==> config.mk <==
export PLATFORM = ihp-sg13g2
export DESIGN_NAME = fm_buffer_reader
export DESIGN_NICKNAME = d
export VERILOG_FILES = /design/src/rtl/fm_buffer_reader_pkg.sv /design/src/rtl/fm_buffer_reader_tag_delay.sv /design/src/rtl/fm_buffer_reader.sv
export SDC_FILE = /design/constraint.sdc
export NUM_CORES = 1
export LEC_CHECK = 0
export ABC_CLOCK_PERIOD_IN_PS = 1500
export BUFFER_PORTS_ARGS = -buffer_cell sg13g2_buf_2
export CORE_MARGIN = 20
export CORE_UTILIZATION = 30
export DETAILED_ROUTE_END_ITERATION = 8
export PLACE_DENSITY = 0.5
export SLEW_MARGIN = 20
export SYNTH_ARGS = -nofsm -noshare
export SYNTH_HDL_FRONTEND = slang
export SYNTH_SLANG_ARGS = --single-unit
export TNS_END_PERCENT = 30
==> constraint.sdc <==
create_clock -name clock -period 1.5 [get_ports clock]
set_input_delay 0.15 -clock clock [delete_from_list [all_inputs] [get_ports clock]]
set_output_delay 0.15 -clock clock [all_outputs]
set_load 0.03 [all_outputs]
==> src/rtl/fm_buffer_reader_pkg.sv <==
// fm_buffer_reader_pkg
// Definitions shared by the feature-map reader, the writer controller and the
// read-port mux instances.
//   - Default geometry (words per RAM, kernel count) and pipeline latencies.
//   - The reader FSM state type.
package fm_buffer_reader_pkg;

    localparam int unsigned DefaultFmDepth    = 64;
    localparam int unsigned DefaultNumKernels = 8;
    localparam int unsigned DefaultRdLatency  = 2;
    localparam int unsigned DefaultAccLatency = 1;

    typedef enum logic [1:0] {
        StIdle,
        StRead,
        StDrain,
        StWaitLow
    } rd_state_e;

endpackage

==> src/rtl/fm_buffer_reader_tag_delay.sv <==
// tag_delay
// Fixed-depth shift register with synchronous active-low clear. It keeps
// sideband tags in step with a pipelined datapath.
// Ports:
//   clock   in            rising-edge clock
//   clear_n in            synchronous clear, active low; empties every stage
//   din     in  [WIDTH]   value entering the first stage
//   dout    out [WIDTH]   value leaving the last stage, DEPTH cycles after din
module tag_delay #(
    parameter int unsigned WIDTH = 1,
    parameter int unsigned DEPTH = 1
) (
    input  logic             clock,
    input  logic             clear_n,
    input  logic [WIDTH-1:0] din,
    output logic [WIDTH-1:0] dout
);

    logic [DEPTH-1:0][WIDTH-1:0] stage_q;

    if (DEPTH == 1) begin : g_single
        always_ff @(posedge clock) begin
            if (!clear_n) begin
                stage_q <= '0;
            end else begin
                stage_q[0] <= din;
            end
        end
    end else begin : g_chain
        always_ff @(posedge clock) begin
            if (!clear_n) begin
                stage_q <= '0;
            end else begin
                stage_q <= {stage_q[DEPTH-2:0], din};
            end
        end
    end

    assign dout = stage_q[DEPTH-1];

endmodule

==> src/rtl/fm_buffer_reader.sv <==
// fm_buffer_reader
// Read-side controller for the feature-map RAMs and weight ROMs. Once the
// writer reports a full buffer, it sweeps every address of every per-kernel
// RAM. The address is the inner loop and the select is the outer loop. The
// words come out as a valid/first/last tagged stream aligned to the mux
// outputs. The buffer goes back to the writer with the final word. The sums
// are flagged ready ACC_LATENCY cycles later.
// Ports:
//   clock          in           rising-edge clock
//   reset          in           synchronous reset, active low
//   buffer_full    in           writer holds a complete map (level)
//   rd_addr        out [ADDR_W] shared RAM/ROM read address
//   ram_select     out [SEL_W]  read-port mux select
//   data_valid     out          mux outputs carry a word of the current pass
//   data_first     out          first word of a pass (clear accumulators)
//   data_last      out          final word of a pass
//   buffer_release out          one-cycle pulse, buffer returned to the writer
//   product_rdy    out          one-cycle pulse, neuron sums settled
//   busy           out          FSM is not idle
module fm_buffer_reader
    import fm_buffer_reader_pkg::*;
#(
    parameter int unsigned NUM_KERNELS = DefaultNumKernels,
    parameter int unsigned FM_DEPTH    = DefaultFmDepth,
    parameter int unsigned ADDR_W      = 6,
    parameter int unsigned SEL_W       = 3,
    parameter int unsigned RD_LATENCY  = DefaultRdLatency,
    parameter int unsigned ACC_LATENCY = DefaultAccLatency
) (
    input  logic              clock,
    input  logic              reset,
    input  logic              buffer_full,
    output logic [ADDR_W-1:0] rd_addr,
    output logic [SEL_W-1:0]  ram_select,
    output logic              data_valid,
    output logic              data_first,
    output logic              data_last,
    output logic              buffer_release,
    output logic              product_rdy,
    output logic              busy
);

    localparam logic [ADDR_W-1:0] AddrMax = ADDR_W'(FM_DEPTH - 1);
    localparam logic [SEL_W-1:0]  SelMax  = SEL_W'(NUM_KERNELS - 1);

    rd_state_e         state_q, state_d;
    logic [ADDR_W-1:0] addr_q, addr_d;
    logic [SEL_W-1:0]  sel_q, sel_d;
    logic              busy_q;

    logic              addr_at_end;
    logic              last_issue;
    logic [2:0]        tag_in;   // {last, first, valid} at issue time
    logic [2:0]        tag_out;  // same tags, aligned to the mux outputs

    // Explicit compares keep the wrap exact for non-power-of-2 depths.
    assign addr_at_end = (addr_q == AddrMax);
    assign last_issue  = addr_at_end && (sel_q == SelMax);

    always_comb begin
        state_d = state_q;
        addr_d  = addr_q;
        sel_d   = sel_q;
        case (state_q)
            StIdle: begin
                if (buffer_full) begin
                    state_d = StRead;
                    addr_d  = '0;
                    sel_d   = '0;
                end
            end
            StRead: begin
                if (last_issue) begin
                    // Counters hold on the final word until the next pass.
                    state_d = StDrain;
                end else if (addr_at_end) begin
                    addr_d = '0;
                    sel_d  = sel_q + SEL_W'(1);
                end else begin
                    addr_d = addr_q + ADDR_W'(1);
                end
            end
            StDrain: begin
                if (data_last) begin
                    state_d = StWaitLow;
                end
            end
            StWaitLow: begin
                // Don't restart on a full flag left over from the pass just finished.
                if (!buffer_full) begin
                    state_d = StIdle;
                end
            end
            default: state_d = StIdle;
        endcase
    end

    always_ff @(posedge clock) begin
        if (!reset) begin
            state_q <= StIdle;
            addr_q  <= '0;
            sel_q   <= '0;
            busy_q  <= 1'b0;
        end else begin
            state_q <= state_d;
            addr_q  <= addr_d;
            sel_q   <= sel_d;
            busy_q  <= (state_d != StIdle);
        end
    end

    // Every READ cycle issues exactly one word.
    always_comb begin
        tag_in    = '0;
        tag_in[0] = (state_q == StRead);
        tag_in[1] = (state_q == StRead) && (addr_q == '0) && (sel_q == '0);
        tag_in[2] = (state_q == StRead) && last_issue;
    end

    tag_delay #(
        .WIDTH(3),
        .DEPTH(RD_LATENCY)
    ) u_tag_delay (
        .clock  (clock),
        .clear_n(reset),
        .din    (tag_in),
        .dout   (tag_out)
    );

    // Independent of the FSM, so the pulse still fires after a return to IDLE.
    tag_delay #(
        .WIDTH(1),
        .DEPTH(ACC_LATENCY)
    ) u_prod_delay (
        .clock  (clock),
        .clear_n(reset),
        .din    (tag_out[2]),
        .dout   (product_rdy)
    );

    assign rd_addr        = addr_q;
    assign ram_select     = sel_q;
    assign data_valid     = tag_out[0];
    assign data_first     = tag_out[1];
    assign data_last      = tag_out[2];
    assign buffer_release = tag_out[2];
    assign busy           = busy_q;

endmodule

==> flow_summary.rst <==
.. list-table::
   :header-rows: 1

   * - Metric
     - Value
   * - Max-slew violation count
     - 0
   * - Via count of the first global-routing pass
     - 776
   * - Most frequently used flop master after synthesis
     - sg13g2_dfrbpq_1
   * - PwrDens
     - between 400 and 500 nW/um^2
   * - Post-route standard cell area excluding fillers
     - approximately 2000 sq um
   * - Worst hold path type
     - input port to flip-flop
   * - Root Driver
     - sg13g2_buf_4
   * - DIE AREA
     - 13,100 sq um
   * - Achievable Freq
     - 0.904 GHz
   * - Total overflow reported by the global router
     - 0
   * - NetSw
     - 0.000149 W
   * - GRT Total Usage
     - ~3.5%
   * - Pin count of the biggest net entering global routing
     - 9
   * - Slew at the pin closest to its max-slew limit
     - about 290 ps
   * - I/O pins
     - 18
   * - Synthesized netlist cell count
     - 96
   * - Min Clock Period, post-route
     - ~1100 ps
   * - Final wirelength
     - about 2900 um
   * - Crit Path Category
     - flip-flop to flip-flop
   * - Count of max-cap constraint violations
     - 0
   * - TritonCTS Buffers
     - 5
   * - Area growth from synthesis to layout
     - 20.5%
   * - Insertion delay to the later sink of the worst-skew pair
     - about 180 ps
   * - Vert. Die Dim
     - around 110 um
   * - Worst hold margin
     - just under 200 ps
   * - Leakage power total
     - around 190 nW
   * - Placed standard-cell area
     - around 1900 sq um
   * - Taps Inserted
     - 0
   * - Reg-to-reg startpoint
     - rd_addr[1]
   * - Post-route clock skew
     - 1.67 ps
   * - Unrepaired setup endpoints after global routing
     - false
   * - Uppermost layer routed
     - Metal4
   * - Number of iterations in the first detailed-routing pass
     - 4
   * - Clock Pin Slew Worst Setup and Hold Paths
     - 40 ps
   * - Maximum root-to-sink buffer count
     - 2
   * - Mean post-synth cell area
     - 17.3 sq um
   * - Largest fanout of any net on the critical path
     - 7
   * - Wire length of the first global-routing pass
     - 4920 um
   * - Clock network power share
     - 23.9%
   * - Number of cell rows
     - 18
   * - Maximum level of the CTS H-tree
     - 2
   * - Final Cycle Share
     - 73.8%
   * - Number of setup buffers added after CTS
     - 0
   * - Share of layout cells above drive strength 1
     - 17.5%
   * - Setup TNS after final layout
     - 0 ps
   * - Startpoint of the worst setup timing path
     - rd_addr[1]
   * - HPWL reported at the end of detailed placement
     - ~2300 um
   * - Die Width
     - ~110 um
   * - # clock sinks
     - 19
   * - Dominant cell by count in the synthesized netlist
     - sg13g2_dfrbpq_1
   * - Quantity of gates resized following cts
     - 0
   * - Power share of the sequential group
     - between 70% and 80%
   * - Endpoints failing setup
     - 0
   * - Yosys top cell area share
     - between 50 and 60%
   * - Register bit total from synthesis
     - 19
   * - CTS tree
     - done
   * - Number of input and output port buffers inserted
     - 17
   * - Metal4 wire length
     - roughly 2 um
   * - Critical path capture point type
     - flip-flop
   * - Sequential cell area fraction in the yosys report
     - roughly 56%
   * - Number of antenna violations at the first check in global routing
     - 0
   * - Most area-hungry cell type in the Yosys netlist
     - sg13g2_dfrbpq_1
   * - Initial Util
     - approximately a third
   * - Worst EP arrival
     - around 1200 ps
   * - Starting DRC count in detailed routing
     - between 40 and 50
   * - Most used standard cells in the synthesized netlist
     - sg13g2_dfrbpq_1, sg13g2_a21oi_1, sg13g2_inv_1
   * - Worst slew slack as a fraction of its limit
     - about nine tenths
   * - Count of antenna-violating nets left after detailed routing
     - 0
   * - Data required time at the worst endpoint
     - between 1500 and 2000 ps
   * - Vias after detailed routing
     - 750
   * - Wire length per cell after detailed routing
     - roughly 22 um
   * - Final count of hold timing violations
     - 0
   * - Max-fanout violation count
     - 0
   * - Top area cells in the synthesized netlist
     - sg13g2_dfrbpq_1, sg13g2_a21oi_1, sg13g2_nand3_1, sg13g2_o21ai_1, sg13g2_nor2_1
   * - Share of power burned in combinational logic
     - 4.9%
   * - Number of distinct library cell variants in the gate-level netlist after synthesis
     - 26
   * - Warnings from Yosys
     - 1
   * - Nature of the critical path startpoint
     - flip-flop
   * - Post-layout nets
     - 141
   * - Vias per std cell
     - approximately 5.5
   * - Internal portion of total power
     - approximately 0.00084 W
   * - Wire length on Metal2
     - 1540 um
   * - Synthesized area
     - about 1700 sq um
   * - Run status
     - finished clean
   * - Area inside the core boundary
     - between 5000 and 6000 sq um
   * - Max IR drop VDD
     - ~0.0018 V
   * - Number of design rule violations left after detail routing
     - 0
   * - Metal3 wire len
     - between 1000 and 1500 um
   * - Antenna diode count
     - 0
   * - Source of the worst hold timing path
     - buffer_full
   * - Global placement routability congestion
     - about 0.48
   * - Share of total power consumed by net switching
     - approximately 15%
   * - Quantity of hold-fixing buffers added after cts
     - 0
==> per-stage QoR <==
stage | utilization [%] | worst slack (ps) | power (W) | cells
3_3_place_gp | 38.1 | 433 | 0.000757 | 131
5_1_grt | 39.7 | 337 | 0.00103 | 137
2_1_floorplan | - | 475 | 0.000742 | 114
6_report | 39.7 | 394 | 0.000985 | 137
4_1_cts | 39.7 | 408 | 0.000996 | 137
3_5_place_dp | 38.1 | 418 | 0.000757 | 131
==> power by group through the flow <==
stage               Combinational (W)  Sequential (W)  Clock [W]
finish                      0.0000487        0.000701   0.000236
global placement            0.0000487        0.000708          0
floorplan                   0.0000288        0.000713          0
global route                0.0000558        0.000700   0.000271
detailed placement          0.0000488        0.000708          0
CTS                         0.0000490        0.000700   0.000247
==> cell usage in the layout (no fill, tap or decap), drive strengths merged <==
master	count
a21oi	8
dfrbpq	19
nor2	7
and4	2
and3	3
nor2b	2
or2	1
tiehi	19
buf	25
nand3	7
nand2	5
and2	4
nor4	3
nand4	3
o21ai	7
a22oi	3
nor3	2
inv	10
a221oi	2
a21o	2
nand3b	1
nand2b	2
==> metal layers <==
metal   GRT usage (%)  vias to the layer above
Metal1              -                      418
Metal2           8.49                      330
Metal3           5.93                        2
Metal4              0                        0
Metal5              0                        -
==> cell type report <==
class,count,area (sq um)
multi-input cells,64,622
flip-flops and latches,19,931
clock buffers,5,72.6
fillers,325,3030
clock inverters,1,5.44
repair buffers,20,176
inverters,9,50.8
tie cells,19,138
==> flip-flops by register name, summed over array words and instances, names as in the netlist <==
register and cells:
state_q 2, u_prod_delay.dout 1, ram_select 3, rd_addr 6, busy 1, u_tag_delay.stage_q 3
u_tag_delay.dout 3
==> critical path: stages (launching register included) <==
cell and delay [ps]:
sg13g2_dfrbpq_1 250, sg13g2_nand3_1 230, sg13g2_nor2_1 190, sg13g2_nand4_1 150, sg13g2_a221oi_1 150
==> path summary, 6_finish.rpt <==
check,end,slack [ps],cells past startpoint
min reg2reg,u_tag_delay.dout[1],260,1
max,rd_addr[5],390,4
max reg2reg,rd_addr[5],390,4
min,busy,200,3
==> kinds of logic (layout without fill, tap and decap cells) <==
logic type	count (synthesis)	in the layout	synth area share, %
DFF	19	19	56.2
and+or+nand+nor	42	42	24.1
buffers and inverters	12	35	5.81
AOI/OAI and AO/OA	22	22	13.5
other	1	19	0.438
(Power assumes the default switching activity.)
